This run uses the ASAP7 PDK with modified .lib files. The gates' delay, capacitance and power values were changed, so the results differ from those of the original ASAP7. The other PDK files (.lef, .gds, wire RC) are unchanged.

`config.mk`:
```
export PLATFORM = asap7
export DESIGN_NAME = edge_event_arbiter
export DESIGN_NICKNAME = d
export VERILOG_FILES = /design/src/rtl/edge_event_arbiter.sv
export SDC_FILE = /design/constraint.sdc
export NUM_CORES = 1
export LEC_CHECK = 0
export BUFFER_PORTS_ARGS = -buffer_cell BUFx2_ASAP7_75t_R
export CORE_MARGIN = 1.5
export CORE_UTILIZATION = 61
export CORNER = WC
export DETAILED_ROUTE_END_ITERATION = 12
export GPL_ROUTABILITY_DRIVEN = 0
export PLACE_DENSITY = 0.85
export SLEW_MARGIN = 10
export SYNTH_ARGS = -nofsm -noshare
export SYNTH_HDL_FRONTEND = slang
export SYNTH_SLANG_ARGS = --single-unit
export WC_NLDM_LIB_FILES = /design/modified/asap7sc7p5t_AO_RVT_SS_nldm_211120.lib /design/modified/asap7sc7p5t_INVBUF_RVT_SS_nldm_220122.lib /design/modified/asap7sc7p5t_OA_RVT_SS_nldm_211120.lib /design/modified/asap7sc7p5t_SIMPLE_RVT_SS_nldm_211120.lib /design/modified/asap7sc7p5t_SEQ_RVT_SS_nldm_220123.lib
```
`constraint.sdc`:
```
# times in ps, capacitances in fF
create_clock -name clk -period 1433 [get_ports clk]
set_input_delay 214.95 -clock clk [delete_from_list [all_inputs] [get_ports clk]]
set_output_delay 214.95 -clock clk [all_outputs]
set_load 3 [all_outputs]
```
`src/rtl/edge_event_arbiter.sv`:
```
// Edge detector feeding a round-robin event queue: edge -> ev_valid in 2 clk edges, one event/cycle with valid/ready hold.
// Define EDGE_OVF_CNT_EN to add an 8-bit saturating ovf_cnt output.
module edge_event_arbiter #(
    parameter int N_CH = 4,
    parameter int CW   = 2
) (
    input  logic            clk,
    input  logic            reset,
    input  logic [N_CH-1:0] in,
    output logic            ev_valid,
    input  logic            ev_ready,
    output logic [CW-1:0]   ev_ch,
    output logic            ev_rise,
    output logic [N_CH-1:0] pending,
    output logic            overflow,
    input  logic            ovf_clr
`ifdef EDGE_OVF_CNT_EN
    ,
    output logic [7:0]      ovf_cnt
`endif
);

    localparam logic [0:0] ST_IDLE    = 1'b0;
    localparam logic [0:0] ST_PRESENT = 1'b1;

    logic [0:0]      state_q, state_d;
    logic [N_CH-1:0] last_in_q;
    logic            primed_q;
    logic [N_CH-1:0] pend_q, pend_d;
    logic [N_CH-1:0] pol_q, pol_d;
    logic [CW-1:0]   ch_q, ch_d;
    logic            rise_q, rise_d;
    logic [CW-1:0]   last_grant_q, last_grant_d;
    logic            ovf_q, ovf_d;

    logic [N_CH-1:0] edge_det;
    logic [N_CH-1:0] pend_clr;
    logic            gnt_found;
    logic [CW-1:0]   gnt_ch;
    logic [CW-1:0]   idx_v;
    logic            take;
    logic            ovf_hit;

    // The priming cycle after reset suppresses edges against the cleared last_in.
    assign edge_det = primed_q ? (in ^ last_in_q) : '0;

    always_comb begin
        gnt_found = 1'b0;
        gnt_ch    = '0;
        idx_v     = '0;
        for (int k = 1; k <= N_CH; k++) begin
            idx_v = CW'((int'(last_grant_q) + k) % N_CH);
            if (!gnt_found && pend_q[idx_v]) begin
                gnt_found = 1'b1;
                gnt_ch    = idx_v;
            end
        end
    end

    assign take     = gnt_found && ((state_q == ST_IDLE) || ev_ready);
    assign pend_clr = take ? (N_CH'(1) << gnt_ch) : '0;
    // An edge on the channel granted this cycle re-queues it cleanly; anything else queued is lost.
    assign ovf_hit  = |(edge_det & pend_q & ~pend_clr);
    assign pend_d   = (pend_q & ~pend_clr) | edge_det;
    assign pol_d    = (pol_q & ~edge_det) | (in & edge_det);
    assign ovf_d    = ovf_hit | (ovf_q & ~ovf_clr);

    always_comb begin
        state_d      = state_q;
        ch_d         = ch_q;
        rise_d       = rise_q;
        last_grant_d = last_grant_q;
        if (take) begin
            state_d      = ST_PRESENT;
            ch_d         = gnt_ch;
            rise_d       = pol_q[gnt_ch];
            last_grant_d = gnt_ch;
        end else if ((state_q == ST_PRESENT) && ev_ready) begin
            state_d = ST_IDLE;
        end
    end

    always_ff @(posedge clk or negedge reset) begin
        if (!reset) begin
            state_q      <= ST_IDLE;
            last_in_q    <= '0;
            primed_q     <= 1'b0;
            pend_q       <= '0;
            pol_q        <= '0;
            ch_q         <= '0;
            rise_q       <= 1'b0;
            last_grant_q <= CW'(N_CH - 1);
            ovf_q        <= 1'b0;
        end else begin
            state_q      <= state_d;
            last_in_q    <= in;
            primed_q     <= 1'b1;
            pend_q       <= pend_d;
            pol_q        <= pol_d;
            ch_q         <= ch_d;
            rise_q       <= rise_d;
            last_grant_q <= last_grant_d;
            ovf_q        <= ovf_d;
        end
    end

`ifdef EDGE_OVF_CNT_EN
    logic [7:0] cnt_q, cnt_d;

    always_comb begin
        cnt_d = cnt_q;
        if (ovf_hit) begin
            if (ovf_clr) begin
                cnt_d = 8'd1;
            end else if (cnt_q != 8'hFF) begin
                cnt_d = cnt_q + 8'd1;
            end
        end else if (ovf_clr) begin
            cnt_d = 8'd0;
        end
    end

    always_ff @(posedge clk or negedge reset) begin
        if (!reset) begin
            cnt_q <= 8'd0;
        end else begin
            cnt_q <= cnt_d;
        end
    end

    assign ovf_cnt = cnt_q;
`endif

    assign ev_valid = (state_q == ST_PRESENT);
    assign ev_ch    = ch_q;
    assign ev_rise  = rise_q;
    assign pending  = pend_q;
    assign overflow = ovf_q;

endmodule

```
`asap7_excerpts/config.mk`:
```
# From asap7/config.mk (excerpt)
# A value set with ?= is a default, which the design's own settings replace.
export DONT_USE_CELLS          = *x1p*_ASAP7* *xp*_ASAP7*
export DONT_USE_CELLS          += SDF* ICG*
export IO_PLACER_H             ?= M4
export IO_PLACER_V             ?= M5
export MIN_ROUTING_LAYER       ?= M2
export MIN_CLK_ROUTING_LAYER   ?= M4
export MAX_ROUTING_LAYER       ?= M7
```
`asap7_excerpts/tech.lef`:
```
# From asap7/lef/asap7_tech_1x_201209.lef (excerpt)
LAYER M1
  TYPE ROUTING ;
  DIRECTION VERTICAL ;
  PITCH 0.036 ;
  WIDTH 0.018 ;
END M1
LAYER M2
  TYPE ROUTING ;
  DIRECTION HORIZONTAL ;
  WIDTH 0.018 ;
  PITCH 0.045 0.036 ;
END M2
LAYER M3
  TYPE ROUTING ;
  DIRECTION VERTICAL ;
  PITCH 0.036 ;
  WIDTH 0.018 ;
END M3
LAYER M4
  TYPE ROUTING ;
  DIRECTION HORIZONTAL ;
  PITCH 0.048 ;
  WIDTH 0.024 ;
END M4
LAYER M5
  TYPE ROUTING ;
  DIRECTION VERTICAL ;
  PITCH 0.048 ;
  WIDTH 0.024 ;
END M5
LAYER M6
  TYPE ROUTING ;
  DIRECTION HORIZONTAL ;
  PITCH 0.064 ;
  WIDTH 0.032 ;
END M6
LAYER M7
  TYPE ROUTING ;
  DIRECTION VERTICAL ;
  PITCH 0.064 ;
  WIDTH 0.032 ;
  TYPE ROUTING ;
  DIRECTION VERTICAL ;
END M7
# From asap7/lef/asap7sc7p5t_28_R_1x_220121a.lef (excerpt)
SITE asap7sc7p5t
  CLASS CORE ;
  SIZE 0.054 BY 0.270 ;
END asap7sc7p5t
```
`asap7_excerpts/setRC.tcl`:
```
# From asap7/setRC.tcl (excerpt)
# kohm/um and fF/um, for estimates until the routed wires are extracted.
set_layer_rc -layer M2 -resistance 4.62311E-02 -capacitance 1.84542E-01
set_layer_rc -layer M3 -resistance 3.63251E-02 -capacitance 1.53955E-01
set_layer_rc -layer M4 -resistance 2.03083E-02 -capacitance 1.89434E-01
set_layer_rc -layer M5 -resistance 1.93005E-02 -capacitance 1.71593E-01
set_layer_rc -layer M6 -resistance 1.18619E-02 -capacitance 1.76146E-01
set_layer_rc -layer M7 -resistance 1.25311E-02 -capacitance 1.47030E-01
set_wire_rc -signal -resistance 3.23151E-02 -capacitance 1.73323E-01
set_wire_rc -clock -resistance 5.13971E-02 -capacitance 1.44549E-01
```
`asap7_excerpts/modified/cells.lib`:
```
/* Modified .lib (not the original ASAP7 values) */
/* An excerpt, not the whole library; the values are the modified ones that the flow read. Cells:
   for some kinds of gate, the type with the most instances after synthesis of the first run. It
   also covers part of the worst setup path after layout of the first run. Some of that path's arcs
   have their delay table, with only the index points near the path's slews and loads. Of an arc's
   conditions, only those that set its delay on the path are kept. Further tables are examples, with
   their first few index points only. Units and nominal conditions, the same in each file, are given
   once. Other cells, attributes and tables are omitted. */
/* /design/modified/asap7sc7p5t_AO_RVT_SS_nldm_211120.lib (modified) */
library (asap7sc7p5t_AO_RVT_SS_nldm_211120) {
  delay_model : table_lookup;
  capacitive_load_unit (1,ff);
  leakage_power_unit : "1pW";
  time_unit : "1ps";
  voltage_unit : "1V";
  input_threshold_pct_fall : 50;
  input_threshold_pct_rise : 50;
  nom_voltage : 0.63;
  output_threshold_pct_fall : 50;
  output_threshold_pct_rise : 50;
  slew_lower_threshold_pct_fall : 10;
  slew_lower_threshold_pct_rise : 10;
  slew_upper_threshold_pct_fall : 90;
  slew_upper_threshold_pct_rise : 90;
  lu_table_template (delay_template_7x7_x1) {
    variable_1 : input_net_transition;
    variable_2 : total_output_net_capacitance;
  }
  power_lut_template (power_template_7x7_x1) {
    variable_1 : input_transition_time;
    variable_2 : total_output_net_capacitance;
  }
  cell (AO21x1_ASAP7_75t_R) {
    area : 0.08748;
    leakage_power () {
      value : 2058.29;
    }
    pin (Y) {
      direction : output;
      function : "(A1 * A2) + (B)";
      internal_power () {
        related_pin : "B";
        when : "(!A1 * !A2)";
        rise_power (power_template_7x7_x1) {
          index_1 ("5, 10");
          index_2 ("0.72, 1.44");
          values ( \
            "0.115594, 0.119386", \
            "0.112246, 0.116185" \
          );
        }
      }
    }
    pin (A1) {
      direction : input;
      capacitance : 0.514506;
      rise_capacitance : 0.514506;
      fall_capacitance : 0.50706;
    }
    pin (A2) {
      direction : input;
      capacitance : 0.528252;
      rise_capacitance : 0.528014;
      fall_capacitance : 0.528252;
    }
    pin (B) {
      direction : input;
      capacitance : 0.529141;
      rise_capacitance : 0.525341;
      fall_capacitance : 0.529141;
    }
  }
  cell (AO221x1_ASAP7_75t_R) {
    area : 0.1458;
    pin (Y) {
      direction : output;
      function : "(A1 * A2) + (B1 * B2) + (C)";
      timing () {
        related_pin : "B1";
        timing_sense : positive_unate;
        timing_type : combinational;
        when : "(A1 * !A2 * B2 * !C)";
        cell_rise (delay_template_7x7_x1) {
          index_1 ("40, 80");
          index_2 ("5.76, 11.52");
          values ( \
            "144.343, 211.379", \
            "164.418, 231.461" \
          );
        }
      }
    }
    pin (A1) {
      direction : input;
      capacitance : 0.437155;
      rise_capacitance : 0.434319;
      fall_capacitance : 0.437155;
    }
    pin (A2) {
      direction : input;
      capacitance : 0.404668;
      rise_capacitance : 0.403759;
      fall_capacitance : 0.404668;
    }
    pin (B1) {
      direction : input;
      capacitance : 0.483656;
      rise_capacitance : 0.483545;
      fall_capacitance : 0.483656;
    }
    pin (B2) {
      direction : input;
      capacitance : 0.451061;
      rise_capacitance : 0.451061;
      fall_capacitance : 0.44697;
    }
    pin (C) {
      direction : input;
      capacitance : 0.447895;
      rise_capacitance : 0.443705;
      fall_capacitance : 0.447895;
    }
  }
  cell (AO22x1_ASAP7_75t_R) {
    area : 0.13122;
    pin (Y) {
      direction : output;
      function : "(A1 * A2) + (B1 * B2)";
      timing () {
        related_pin : "B1";
        timing_sense : positive_unate;
        timing_type : combinational;
        when : "(!A1 * A2 * B2)";
        cell_rise (delay_template_7x7_x1) {
          index_1 ("20, 40, 80");
          index_2 ("0.72, 1.44");
          values ( \
            "60.4911, 70.7107", \
            "69.1943, 79.4668", \
            "82.8783, 93.4722" \
          );
        }
      }
    }
    pin (A1) {
      direction : input;
      capacitance : 0.347415;
      rise_capacitance : 0.347415;
      fall_capacitance : 0.346017;
    }
    pin (A2) {
      direction : input;
      capacitance : 0.380679;
      rise_capacitance : 0.378304;
      fall_capacitance : 0.380679;
    }
    pin (B1) {
      direction : input;
      capacitance : 0.36981;
      rise_capacitance : 0.36981;
      fall_capacitance : 0.365026;
    }
    pin (B2) {
      direction : input;
      capacitance : 0.395381;
      rise_capacitance : 0.395381;
      fall_capacitance : 0.395198;
    }
  }
}
/* /design/modified/asap7sc7p5t_INVBUF_RVT_SS_nldm_220122.lib (modified) */
library (asap7sc7p5t_INVBUF_RVT_SS_nldm_211120) {
  lu_table_template (delay_template_7x7_x1) {
    variable_1 : input_net_transition;
    variable_2 : total_output_net_capacitance;
  }
  cell (BUFx2_ASAP7_75t_R) {
    area : 0.0729;
    leakage_power () {
      value : 2263.08;
    }
    pin (Y) {
      direction : output;
      function : "A";
      timing () {
        related_pin : "A";
        timing_sense : positive_unate;
        timing_type : combinational;
        cell_rise (delay_template_7x7_x1) {
          index_1 ("5, 10");
          index_2 ("1.44, 2.88");
          values ( \
            "25.6275, 31.19", \
            "27.6194, 33.2069" \
          );
        }
      }
    }
    pin (A) {
      direction : input;
      capacitance : 0.37481;
      rise_capacitance : 0.37481;
      fall_capacitance : 0.374718;
    }
  }
  cell (INVx1_ASAP7_75t_R) {
    area : 0.04374;
    leakage_power () {
      value : 799.089;
    }
    pin (Y) {
      direction : output;
      function : "!A";
      timing () {
        related_pin : "A";
        timing_sense : negative_unate;
        timing_type : combinational;
        cell_rise (delay_template_7x7_x1) {
          index_1 ("5, 10, 20");
          index_2 ("0.72, 1.44");
          values ( \
            "13.3143, 19.5952", \
            "15.6854, 22.0096", \
            "20.3814, 26.8386" \
          );
        }
      }
    }
    pin (A) {
      direction : input;
      capacitance : 0.630855;
      rise_capacitance : 0.630855;
      fall_capacitance : 0.630142;
    }
  }
}
/* /design/modified/asap7sc7p5t_OA_RVT_SS_nldm_211120.lib (modified) */
library (asap7sc7p5t_OA_RVT_SS_nldm_211120) {
  lu_table_template (delay_template_7x7_x1) {
    variable_1 : input_net_transition;
    variable_2 : total_output_net_capacitance;
  }
  cell (OA21x2_ASAP7_75t_R) {
    area : 0.10206;
    leakage_power () {
      value : 4167.79;
    }
    pin (Y) {
      direction : output;
      function : "(A1 * B) + (A2 * B)";
      timing () {
        related_pin : "A1";
        timing_sense : positive_unate;
        timing_type : combinational;
        cell_rise (delay_template_7x7_x1) {
          index_1 ("5, 10, 20");
          index_2 ("1.44, 2.88");
          values ( \
            "55.2611, 65.8791", \
            "58.063, 68.6956", \
            "64.3807, 74.9627" \
          );
        }
      }
    }
    pin (A1) {
      direction : input;
      capacitance : 0.471965;
      rise_capacitance : 0.467665;
      fall_capacitance : 0.471965;
    }
    pin (A2) {
      direction : input;
      capacitance : 0.49949;
      rise_capacitance : 0.49949;
      fall_capacitance : 0.498773;
    }
    pin (B) {
      direction : input;
      capacitance : 0.489079;
      rise_capacitance : 0.489079;
      fall_capacitance : 0.483503;
    }
  }
}
/* /design/modified/asap7sc7p5t_SIMPLE_RVT_SS_nldm_211120.lib (modified) */
library (asap7sc7p5t_SIMPLE_RVT_SS_nldm_211120) {
  lu_table_template (delay_template_7x7_x1) {
    variable_1 : input_net_transition;
    variable_2 : total_output_net_capacitance;
  }
  power_lut_template (power_template_7x7_x1) {
    variable_1 : input_transition_time;
    variable_2 : total_output_net_capacitance;
  }
  cell (AND3x1_ASAP7_75t_R) {
    area : 0.08748;
    leakage_power () {
      value : 1613.35;
    }
    pin (Y) {
      direction : output;
      function : "(A * B * C)";
      timing () {
        related_pin : "A";
        timing_sense : positive_unate;
        timing_type : combinational;
        cell_rise (delay_template_7x7_x1) {
          index_1 ("5, 10");
          index_2 ("0.72, 1.44");
          values ( \
            "32.0394, 37.8678", \
            "33.2488, 39.0428" \
          );
        }
      }
    }
    pin (A) {
      direction : input;
      capacitance : 0.460881;
      rise_capacitance : 0.459519;
      fall_capacitance : 0.460881;
    }
    pin (B) {
      direction : input;
      capacitance : 0.429352;
      rise_capacitance : 0.429352;
      fall_capacitance : 0.421667;
    }
    pin (C) {
      direction : input;
      capacitance : 0.428688;
      rise_capacitance : 0.428688;
      fall_capacitance : 0.419518;
    }
  }
  cell (NAND2x1_ASAP7_75t_R) {
    area : 0.08748;
    leakage_power () {
      value : 1682.83;
    }
    pin (Y) {
      direction : output;
      function : "(!A) + (!B)";
      timing () {
        related_pin : "A";
        timing_sense : negative_unate;
        timing_type : combinational;
        cell_rise (delay_template_7x7_x1) {
          index_1 ("80, 160");
          index_2 ("0.72, 1.44, 2.88");
          values ( \
            "63.5434, 76.5946, 98.0025", \
            "86.3224, 104.228, 133.338" \
          );
        }
      }
      internal_power () {
        related_pin : "B";
        rise_power (power_template_7x7_x1) {
          index_1 ("5, 10");
          index_2 ("0.72, 1.44, 2.88");
          values ( \
            "0.246186, 0.253886, 0.259488", \
            "0.236075, 0.245717, 0.252395" \
          );
        }
      }
    }
    pin (A) {
      direction : input;
      capacitance : 0.934148;
      rise_capacitance : 0.934148;
      fall_capacitance : 0.901344;
    }
    pin (B) {
      direction : input;
      capacitance : 0.933688;
      rise_capacitance : 0.933596;
      fall_capacitance : 0.933688;
    }
  }
  cell (NOR2x1_ASAP7_75t_R) {
    area : 0.08748;
    leakage_power () {
      value : 2529.23;
    }
    pin (Y) {
      direction : output;
      function : "(!A * !B)";
      timing () {
        related_pin : "A";
        timing_sense : negative_unate;
        timing_type : combinational;
        cell_rise (delay_template_7x7_x1) {
          index_1 ("5, 10, 20");
          index_2 ("0.72, 1.44");
          values ( \
            "19.3831, 25.8468", \
            "21.6518, 28.1633", \
            "25.5791, 32.1393" \
          );
        }
      }
    }
    pin (A) {
      direction : input;
      capacitance : 0.808576;
      rise_capacitance : 0.785259;
      fall_capacitance : 0.808576;
    }
    pin (B) {
      direction : input;
      capacitance : 0.821862;
      rise_capacitance : 0.821862;
      fall_capacitance : 0.820381;
    }
  }
  cell (OR2x2_ASAP7_75t_R) {
    area : 0.08748;
    leakage_power () {
      value : 3018.52;
    }
    pin (Y) {
      direction : output;
      function : "(A) + (B)";
    }
    pin (A) {
      direction : input;
      capacitance : 0.41627;
      rise_capacitance : 0.408886;
      fall_capacitance : 0.41627;
    }
    pin (B) {
      direction : input;
      capacitance : 0.428402;
      rise_capacitance : 0.428402;
      fall_capacitance : 0.427517;
    }
  }
  cell (OR3x1_ASAP7_75t_R) {
    area : 0.08748;
    pin (Y) {
      direction : output;
      function : "(A) + (B) + (C)";
      timing () {
        related_pin : "B";
        timing_sense : positive_unate;
        timing_type : combinational;
        cell_fall (delay_template_7x7_x1) {
          index_1 ("80, 160");
          index_2 ("0.72, 1.44");
          values ( \
            "72.4128, 79.6667", \
            "86.0152, 93.6364" \
          );
        }
      }
    }
    pin (A) {
      direction : input;
      capacitance : 0.483278;
      rise_capacitance : 0.483278;
      fall_capacitance : 0.482626;
    }
    pin (B) {
      direction : input;
      capacitance : 0.449595;
      rise_capacitance : 0.443792;
      fall_capacitance : 0.449595;
    }
    pin (C) {
      direction : input;
      capacitance : 0.450053;
      rise_capacitance : 0.442191;
      fall_capacitance : 0.450053;
    }
  }
  cell (TIEHIx1_ASAP7_75t_R) {
    area : 0.04374;
    leakage_power () {
      value : 1.37679;
    }
    pin (H) {
      direction : output;
      function : "1";
    }
  }
  cell (XOR2x2_ASAP7_75t_R) {
    area : 0.16038;
    leakage_power () {
      value : 5003.13;
    }
    pin (Y) {
      direction : output;
      function : "(A * !B) + (!A * B)";
      timing () {
        related_pin : "A";
        timing_sense : positive_unate;
        timing_type : combinational;
        when : "!B";
        cell_rise (delay_template_7x7_x1) {
          index_1 ("5, 10, 20");
          index_2 ("1.44, 2.88");
          values ( \
            "36.6082, 43.3746", \
            "38.2224, 44.9743", \
            "41.0031, 47.7548" \
          );
        }
      }
    }
    pin (A) {
      direction : input;
      capacitance : 0.787947;
      rise_capacitance : 0.728662;
      fall_capacitance : 0.787947;
    }
    pin (B) {
      direction : input;
      capacitance : 0.838075;
      rise_capacitance : 0.838075;
      fall_capacitance : 0.830631;
    }
  }
}
/* /design/modified/asap7sc7p5t_SEQ_RVT_SS_nldm_220123.lib (modified) */
library (asap7sc7p5t_SEQ_RVT_SS_nldm_220123) {
  lu_table_template (delay_template_7x7) {
    variable_1 : input_net_transition;
    variable_2 : total_output_net_capacitance;
  }
  power_lut_template (passive_power_template_7x1) {
    variable_1 : input_transition_time;
  }
  cell (DFFASRHQNx1_ASAP7_75t_R) {
    area : 0.37908;
    leakage_power () {
      value : 4124.52;
    }
    pin (QN) {
      direction : output;
      function : "IQN";
      timing () {
        related_pin : "CLK";
        timing_sense : non_unate;
        timing_type : rising_edge;
        cell_fall (delay_template_7x7) {
          index_1 ("40, 80");
          index_2 ("2.88, 5.76, 11.52");
          values ( \
            "131.472, 154.672, 191.642", \
            "143.962, 167.186, 204.162" \
          );
        }
      }
    }
    pin (CLK) {
      direction : input;
      capacitance : 0.433982;
      rise_capacitance : 0.433982;
      fall_capacitance : 0.433396;
      internal_power () {
        when : "(!D * !RESETN * !SETN * !QN)";
        rise_power (passive_power_template_7x1) {
          index_1 ("5, 10");
          values ( \
            "0.312034, 0.309723" \
          );
        }
      }
    }
    pin (D) {
      direction : input;
      capacitance : 0.527811;
      rise_capacitance : 0.527811;
      fall_capacitance : 0.521693;
    }
    pin (RESETN) {
      direction : input;
      capacitance : 0.704025;
      rise_capacitance : 0.704025;
      fall_capacitance : 0.701066;
    }
    pin (SETN) {
      direction : input;
      capacitance : 1.02641;
      rise_capacitance : 1.02641;
      fall_capacitance : 1.0259;
    }
    ff (IQN,IQNN) {
      clear : "!SETN";
      clocked_on : "CLK";
      next_state : "!D";
      preset : "!RESETN";
    }
  }
}
```
# results with the modified .lib
After elaboration in Yosys (flattened, before gate mapping)
Cells that the tools add are included.

word-level totals
  memories = 0
  bits in writable memories = 0
  ROM bits = 0
  output and inout port bits = 9
  bits of input ports = 8
  register bits = 20
  latch bits = 0

operators by class
  div/mod/pow operators = 0
  bitwise operators = 14
  eq/ne operators = 0
  shift operators = 1
  add/sub/neg operators = 4
  multiplexer cells = 22
  $mul = 0
  magnitude comparators = 5
  reduce and logical (&&, ||, !) cells = 11

operators with widths
  cell                 number
  $and 4x4->4          5
  $lt 2x3->1 const B   5
  $mux 1               11
  $bmux 1 s2           5
  $mux 2               4
  $mux 4               2
  $not 4->4            2
  $or 4x4->4           2
  $logic_and 1x1->1    5
  $add 2x1->2 const B  2
  $add 2x2->2 const B  2
  $reduce_or 4->1      1
  $shl 1x2->4 const A  1
  $xor 4x4->4          1
  $logic_not 1->1      3
  $not 1->1            2
  $reduce_bool 2->1    1
  $and 1x1->1          1
  $logic_or 1x1->1     1
  $or 1x1->1           1

Logic depth before layout (Yosys ltp)
Gate-level depths: netlist of the first run.

  depth in word-level cells = 19
  gate-level depth with buffers = 8
  depth with buffers taken out = 6

Worst setup path after synthesis of the first run
No wires, ideal clock.

  kind = input to register
  from = in ev_ready
  to = reg ovf_q (netlist: overflow)
  data arrival time = 631.5 ps
  path buffers = 0
  stages on the path = 6
  slack = 783.6 ps
  path through = INVx1 > AOI21x1 > OA31x2 > AOI211x1 > OR3x1 > AO221x1

between the ends
  word-level cells in the longest chain between the ends = 7

RTL lines
  what                    RTL line  RTL
  start: declaration      11        input logic ev_ready,
  $logic_or 1x1->1        60        assign take = gnt_found && ((state_q == ST_IDLE) || ev_ready);
  $logic_and 1x1->1       60
  $mux 4                  61        assign pend_clr = take ? (N_CH'(1) << gnt_ch) : '0;
  $not 4->4               63        assign ovf_hit = |(edge_det & pend_q & ~pend_clr);
  $and 4x4->4             63
  $reduce_or 4->1         63
  $or 1x1->1              66        assign ovf_d = ovf_hit | (ovf_q & ~ovf_clr);
  net ovf_d               34        logic ovf_q, ovf_d;
  end signal: assignment  103       ovf_q <= ovf_d;
  end: declaration        34

The timed path passes the listed nets, and every way through them passes these cells.
A chain may end at the register's enable or synchronous reset.

Worst setup path after layout of the first run
  from = reg pend_q[3] (netlist: pending[3])
  to = reg ovf_q (netlist: overflow)

between the ends
  word-level cells in the longest chain between the ends = 18
  elaborated cells on any way between the ends = 30
  those cells by class = shift: 1; mux: 17; bitwise: 4; reduce/logical: 8

RTL lines
  what                                                     RTL line  RTL
  start: declaration                                       29        logic [N_CH-1:0] pend_q, pend_d;
  start signal: assignment                                 98        pend_q <= pend_d;
  $bmux 1 s2                                               53        if (!gnt_found && pend_q[idx_v]) begin
  $mux 1 (implied by the code)                             53
  $mux 1                                                   53
  $logic_not 1->1                                          53
  $logic_and 1x1->1                                        53
  $mux 1                                                   53
  $logic_not 1->1                                          53
  $logic_and 1x1->1                                        53
  [... 3 more ...]                                         n/a
  $mux 2 / $mux 1 (equally long branches)                  53
  $shl 1x2->4 / $logic_and 1x1->1 (equally long branches)  61, 60
  $mux 4                                                   61
  $not 4->4                                                63
  $and 4x4->4 (*)                                          63
  $reduce_or 4->1 (*)                                      63
  $or 1x1->1 (*)                                           66
  net ovf_d                                                34

The timed path passes the listed nets; every way through them passes the cells marked *. The select of a mux whose other input is x is not followed.

The excerpt's cells in the synthesized netlist of the first run
cells by type
  library cell      number  area of all instances (µm²)
  DFFASRHQNx1       20      7.582
  INVx1             12      0.525
  NAND2x1           11      0.962
  AO21x1            9       0.787
  OR2x2             7       0.612
  OA21x2            6       0.612
  NOR2x1            5       0.437
  XOR2x2            4       0.642
  OR3x1             4       0.350
  BUFx2             4       0.292
  AO221x1           3       0.437
  AND3x1            2       0.175
  AO22x1            1       0.131
  TIEHIx1           1       0.044
  other types (13)  18      2.595
  all cells         107     16.184

Worst setup path after layout of the first run, arc by arc
Extracted parasitics: loads include the wires, and delays are computed at the effective capacitance, not at the whole load.

launch
  kind = register to register
  clock arrival at the launching flip-flop = 69.3 ps

arc by arc
  library cell  timing arc  edge in and out  input wire delay (ps)  slew at the input (ps)  output load (fF)  cell delay (ps)
  DFFASRHQNx1   CLK to QN   rise to fall     0.0                    54.2                    7.53              170.2
  NAND2x1       A to Y      fall to rise     0.4                    120.8                   0.43              68.9
  AO22x1        B1 to Y     rise to rise     0.0                    72.1                    0.73              80.4
  AO221x1       B1 to Y     rise to rise     0.1                    40.2                    7.99              169.8
  AOI211x1      A2 to Y     rise to fall     1.0                    229.3                   0.62              121.2
  OR3x1         B to Y      fall to fall     0.1                    125.5                   0.58              78.7
  AO221x1       C to Y      fall to fall     0.0                    25.1                    0.58              86.9

end of the path
  data arrival time = 847.1 ps
  required time = 1504.4 ps
  slack = 657.4 ps

# results with the modified .lib
==> results of run 1 <==
-- cells by family (layout without fill, tap and decap cells) --
family,Yosys count,in the layout,share of synthesized area [%]
and+or+nand+nor,31,31,17.0
DFF,20,20,46.8
buffers and inverters,22,35,10.5
xor gates and xnor gates,4,4,3.96
other,1,21,0.270
AOI/OAI and AO/OA,29,29,21.4
-- worst max-delay path by stage --
stage / depth (start not counted) / from / to
final: 6 / pending[3]$_DFF_PN0_ / overflow$_DFF_PN0_
after global routing: 6 / pending[3]$_DFF_PN0_ / overflow$_DFF_PN0_
after CTS: 6 / pending[3]$_DFF_PN0_ / overflow$_DFF_PN0_
after detailed placement: 6 / pending[3]$_DFF_PN0_ / overflow$_DFF_PN0_
after global placement: 6 / pending[3]$_DFF_PN0_ / overflow$_DFF_PN0_
after floorplan: 6 / ev_ready / overflow$_DFF_PN0_
-- area by class of cell --
| class | count | area [sq um] | share of cell area [%] |
|---|---|---|---|
| Clock buffer | 4 | 0.423 | 2.26 |
| Tap cell | 36 | 1.05 | 5.60 |
| Multi-Input combinational cell | 64 | 6.85 | 36.6 |
| Timing Repair Buffer | 16 | 1.17 | 6.23 |
| Sequential cell | 20 | 7.58 | 40.5 |
| Inverter | 15 | 0.744 | 3.97 |
| Tie cell | 21 | 0.919 | 4.90 |
-- stage by stage --
stage / worst slack, ps / util (%)
2_1_floorplan: 784 / -
3_3_place_gp: 677 / 73.5
3_5_place_dp: 658 / 73.5
4_1_cts: 660 / 75.1
5_1_grt: 633 / 75.1
6_report: 657 / 75.1
-- power by group through the flow --
stage               logic (uW)  registers, uW  clock network (uW)
CTS                       34.9           30.5                8.20
finish                    34.8           30.6                8.10
global placement          34.1           31.0                   0
floorplan                 36.6           28.4                   0
global route              36.4           30.8                8.76
detailed placement        34.8           31.1                   0
-- registers in the layout, indices dropped and copies added, names as in the netlist --
signal	flops
ev_valid	1
last_in_q	4
ev_rise	1
ev_ch	2
last_grant_q	2
overflow	1
primed_q	1
pol_q	4
pending	4
-- critical path, cell delays in order, from the launching register on --
cell and delay (ps):
DFFASRHQNx1 170, NAND2x1 69, AO22x1 80, AO221x1 170, AOI211x1 121, OR3x1 79
AO221x1 87
-- synthesized netlist by cell type (2+ instances only) --
cell type	n	area share, %
DFFASRHQNx1	20	47
INVx1	12	3.2
NAND2x1	11	5.9
AO21x1	9	4.9
OR2x2	7	3.8
OA21x2	6	3.8
NOR2x1	5	2.7
BUFx2	4	1.8
OR3x1	4	2.2
XOR2x2	4	4.0
AO221x1	3	2.7
AND3x1	2	1.1
AOI211x1	2	2.2
BUFx12f	2	3.2
OA211x2	2	1.4
OA31x2	2	2.7
OAI21x1	2	1.4
-- metal layers --
layer  global-route usage, %  vias up
M1                         -      396
M2                      10.1      560
M3                      11.3       41
M4                      1.89       12
M5                      1.92        0
M6                         0        0
M7                         0        -
==> flow_metrics.py, run 1 <==
metrics = {
    "timing": {
        "fmax_mhz": 1290,
        "finalSetupViolations": 0,
        "skew_ps": 5.84,
        "period_share_pct": 54.1,
        "rsz0062_at_grt": "false",
        "timing.hold.ws_ps": 114,
        "drv_slew": 0,
        "min_period_ps": 776,
        "worstMarginPinSlew_ps": 229,
        "setup-tns-final_ps": 0,
        "maxSlewHeadroom_pct": 28.3,
        "hold_violations": 0,
    },
    "flow_run": {
        "cap_violations": 0,
    },
    "power": {
        "p_seq_share_pct": 41.6,
        "peakVddDrop_mv": 2.01,
        "switching_share_pct": 32.3,
        "p_comb_share_pct": 47.4,
        "p_clk_share_pct": 11.0,
        "power.density_mw_per_mm2": 3920,
        "finalPower_uw": 73.5,
        "switchingPower_uw": 23.8,
        "p_leak_uw": 0.192,
        "internal_power_uw": 49.6,
    },
    "worst_setup_path": {
        "ff2ff_setup_slack_ps": 657,
        "r2r-start": "pending[3]$_DFF_PN0_",
        "path_max_fanout": 10,
        "crit_required_ps": 1504,
        "worst-r2r-cell-count": 6,
        "startpoint_type": "flop",
        "crit_arrival_ps": 847,
        "cp-end-kind": "flop",
        "reg2reg_to": "overflow$_DFF_PN0_",
        "crit_type": "reg2reg",
    },
    "global_route": {
        "grt_pass1_vias": 1005,
        "grt_max_degree": 21,
        "grt.overflow.total": 0,
        "grtUsageTotal_pct": 5.21,
        "grt_pass1_wl_microns": 450,
    },
    "synth": {
        "syn_area_per_cell_sq_um": 0.151,
        "synthesis.area_sq_um": 16.2,
        "ys_ff_latch": 20,
        "synth-seq-area-share_pct": 46.8,
        "synth_ff_type": "DFFASRHQNx1",
        "synthArstFlopShare_pct": 100,
        "syn-instance-count": 107,
        "ys_warn_count": 1,
        "synth.distinct_cells": 27,
    },
    "die": {
        "die_w_microns": 8.15,
        "die_area_sq_um": 66.4,
        "num_rows": 18,
        "start_util_pct": 64.9,
        "io_pins": 17,
        "dieHeight_microns": 8.15,
        "core_sq_um": 24.9,
    },
    "drt": {
        "route.vias.total": 1009,
        "drt-total-wl_microns": 273,
        "routed-wl-m4_microns": 19,
        "dr_wl_m3_microns": 148,
        "wl_per_cell_microns": 1.55,
        "vias_per_cell": 5.73,
        "m2_length_microns": 94,
        "first_iter_violations": 12,
        "drc": 0,
        "detail-route-antenna-nets": 0,
        "firstDrtPassIters": 2,
        "highest_layer": "M5",
    },
    "min_path": {
        "min_path_cells": 1,
        "hold_class": "reg2reg",
        "whs_endpoint": "ev_ch[0]$_DFFE_PN0P_",
        "hp-start": "ev_ch[0]$_DFFE_PN0P_",
    },
    "layout": {
        "stdcell_count": 176,
        "layout_common_cells": "21 x TIEHIx1, 20 x DFFASRHQNx1, 19 x BUFx2",
        "fin_nets": 149,
        "fillers": 129,
        "layout_commonest_cell": "TIEHIx1",
        "area_growth_pct": 15.8,
        "post-route-cell-area_sq_um": 18.7,
        "antenna_cells": 0,
        "layout-drive-gt1-share_pct": 32.1,
    },
    "clocking": {
        "cts.path.max_buffers": 2,
        "cts-root-buf": "BUFx2",
        "cts_tree": "built",
        "cts_setup_buffers": 0,
        "cts_resized": 0,
        "clkTransAtPathRegs_ps": 54,
        "htree_levels": 1,
        "cts_buffers": 3,
        "cts.sinks": 20,
        "insertion_delay_ps": 69,
        "holdBufCountCts": 0,
    },
    "run_status": {
        "status": "finished, final reports clean",
    },
    "place": {
        "dp.cells": 172,
        "io_buffers": 16,
        "hpwl_microns": 219,
        "dpl-instance-area_sq_um": 18.3,
    },
}
No activity file was read; power rests on OpenSTA's default activity.
==> inputs of run 2 (changes only) <==
CORE_UTILIZATION = 57   (was 61)
PLACE_DENSITY = 0.8   (was 0.85)
clock period = 750 ps   (was 1433 ps; I/O delays follow)
# results with the modified .lib
==> flow_metrics.py, run 2 (synthesis gave the netlist of run 1 again) <==
metrics = {
    "layout": {
        "area_growth_pct": 16.2,
        "layout_commonest_cell": "TIEHIx1",
        "fin_nets": 150,
        "antenna_cells": 0,
        "fin_util_pct": 69.3,
        "layout_common_cells": "21 x TIEHIx1, 20 x DFFASRHQNx1, 19 x BUFx2",
        "fillers": 149,
        "layout-drive-gt1-share_pct": 32.6,
    },
    "place": {
        "hpwl_microns": 215,
        "dpl_worst_slack_ps": 73.0,
        "io_buffers": 16,
    },
    "min_path": {
        "hold_class": "in2reg",
    },
    "die": {
        "io_pins": 17,
        "start_util_pct": 59.6,
        "num_rows": 19,
        "dieHeight_microns": 8.33,
        "die_w_microns": 8.33,
        "core_sq_um": 27.1,
        "die_area_sq_um": 69.4,
    },
    "worst_setup_path": {
        "crit_required_ps": 787,
        "crit_type": "reg2reg",
        "crit_arrival_ps": 727,
        "cp-end-kind": "flop",
        "critPathMaxStageDelay_ps": 170,
        "worst_path_max_delay_cell": "DFFASRHQNx1",
        "path_max_fanout": 10,
        "startpoint_type": "flop",
        "cp.buffers_inverters": 1,
        "cp_common_cell": "AO221x1",
        "cp_cell_sequence": "NOR2x1 -> AO21x1 -> AO221x1 -> BUFx6f -> NAND2x1 -> OA211x2 -> AO221x1",
        "critical_path.top_delay_family": "compound AO/OA/AOI/OAI gates",
    },
    "drt": {
        "vias_per_cell": 5.63,
        "first_iter_violations": 52,
        "drt-total-wl_microns": 274,
        "route.vias.total": 1008,
        "drc": 0,
        "firstDrtPassIters": 2,
        "wl_per_cell_microns": 1.53,
        "detail-route-antenna-nets": 0,
    },
    "timing": {
        "skew_ps": 7.64,
        "setup-tns-final_ps": 0,
        "maxSlewHeadroom_pct": 53.0,
        "setup_slack_ps": 59.3,
        "hold_violations": 0,
        "finalSetupViolations": 0,
        "min_period_ps": 691,
        "rsz0062_at_grt": "false",
        "timing.hold.ws_ps": 32.1,
        "worstMarginPinSlew_ps": 151,
        "fmax_mhz": 1450,
        "drv_slew": 0,
        "period_share_pct": 92.1,
    },
    "global_route": {
        "grtUsageTotal_pct": 5.08,
        "grt_pass1_wl_microns": 443,
        "grt_max_degree": 21,
        "grt_pass1_vias": 1004,
        "grt.overflow.total": 0,
    },
    "run_status": {
        "status": "finished, final reports clean",
    },
    "power": {
        "switching_share_pct": 33.0,
        "p_clk_share_pct": 8.5,
        "p_leak_uw": 0.192,
        "switchingPower_uw": 46.0,
        "power.density_mw_per_mm2": 7400,
        "p_comb_share_pct": 49.6,
        "p_seq_share_pct": 41.9,
        "internal_power_uw": 93.0,
        "finalPower_uw": 139,
        "peakVddDrop_mv": 4.04,
    },
    "clocking": {
        "clkTransAtPathRegs_ps": 58,
        "cts_setup_buffers": 0,
        "htree_levels": 1,
        "holdBufCountCts": 0,
        "cts_buffers": 3,
        "insertion_delay_ps": 72,
        "cts_tree": "built",
        "cts-root-buf": "BUFx2",
        "cts.path.max_buffers": 2,
        "cts.sinks": 20,
        "cts_resized": 0,
    },
    "flow_run": {
        "cap_violations": 0,
    },
}
[run 2: cell types whose count changed in the layout (fill, tap and decap cells not counted)]
cell,previous run,this run
INVx3,1,2
BUFx6f,0,1
BUFx10,1,0
[run 2: power groups by stage]
stage	sequential (uW)	clock (uW)	combinational (uW)
floorplan	54.2	0	69.8
global placement	59.2	0	68.1
detailed placement	59.5	0	68.8
CTS	58.3	12.1	69.3
global route	58.8	12.8	71.9
finish	58.4	11.8	69.0
[run 2: stage by stage]
step                area (sq um)  cells
CTS                         18.8    179
floorplan                   17.1    127
global placement            18.5    175
finish                      18.8    179
global route                18.8    179
detailed placement          18.5    175
[run 2: layout make-up]
class                           instances  area [sq um]  share of cell area (%)
Sequential cell                        20          7.58                    40.3
Tap cell                               38          1.11                    5.89
Multi-Input combinational cell         64          6.85                    36.4
Clock buffer                            3         0.219                    1.16
Timing Repair Buffer                   17          1.31                    6.98
Tie cell                               21         0.919                    4.88
Inverter                               15         0.744                    3.95
Clock inverter                          1        0.0729                   0.388
[run 2: worst register-to-register path, stage by stage (launching register included)]
cell and delay [ps]:
DFFASRHQNx1 170, NOR2x1 77, AO21x1 89, AO221x1 100, BUFx6f 44, NAND2x1 29
OA211x2 84, AO221x1 62
[run 2: worst paths after layout]
check	startpoint	end	slack [ps]	cells after the start
min	in[2]	last_in_q[2]$_DFF_PN0_	32	1
max in group asynchronous	reset	last_grant_q[1]$_DFFE_PN1P_	620	1
max	pending[3]$_DFF_PN0_	ev_rise$_DFFE_PN0P_	59	7
min reg2reg	ev_ch[0]$_DFFE_PN0P_	ev_ch[0]$_DFFE_PN0P_	110	1
max reg2reg	pending[3]$_DFF_PN0_	ev_rise$_DFFE_PN0P_	59	7
min in group asynchronous	reset	ev_valid$_DFFE_PN0P_	44	1
[run 2: metal layers]
metal  part of all wire [%]  vias to the layer above  GRT usage, %  wire (microns)
M1                        -                      398             -               -
M5                      4.0                        0          2.12              11
M4                      8.8                       14          1.85              24
M7                        0                        -             0               0
M3                       54                       54          11.2             149
M2                       32                      542          9.47              89
M6                        0                        0             0               0
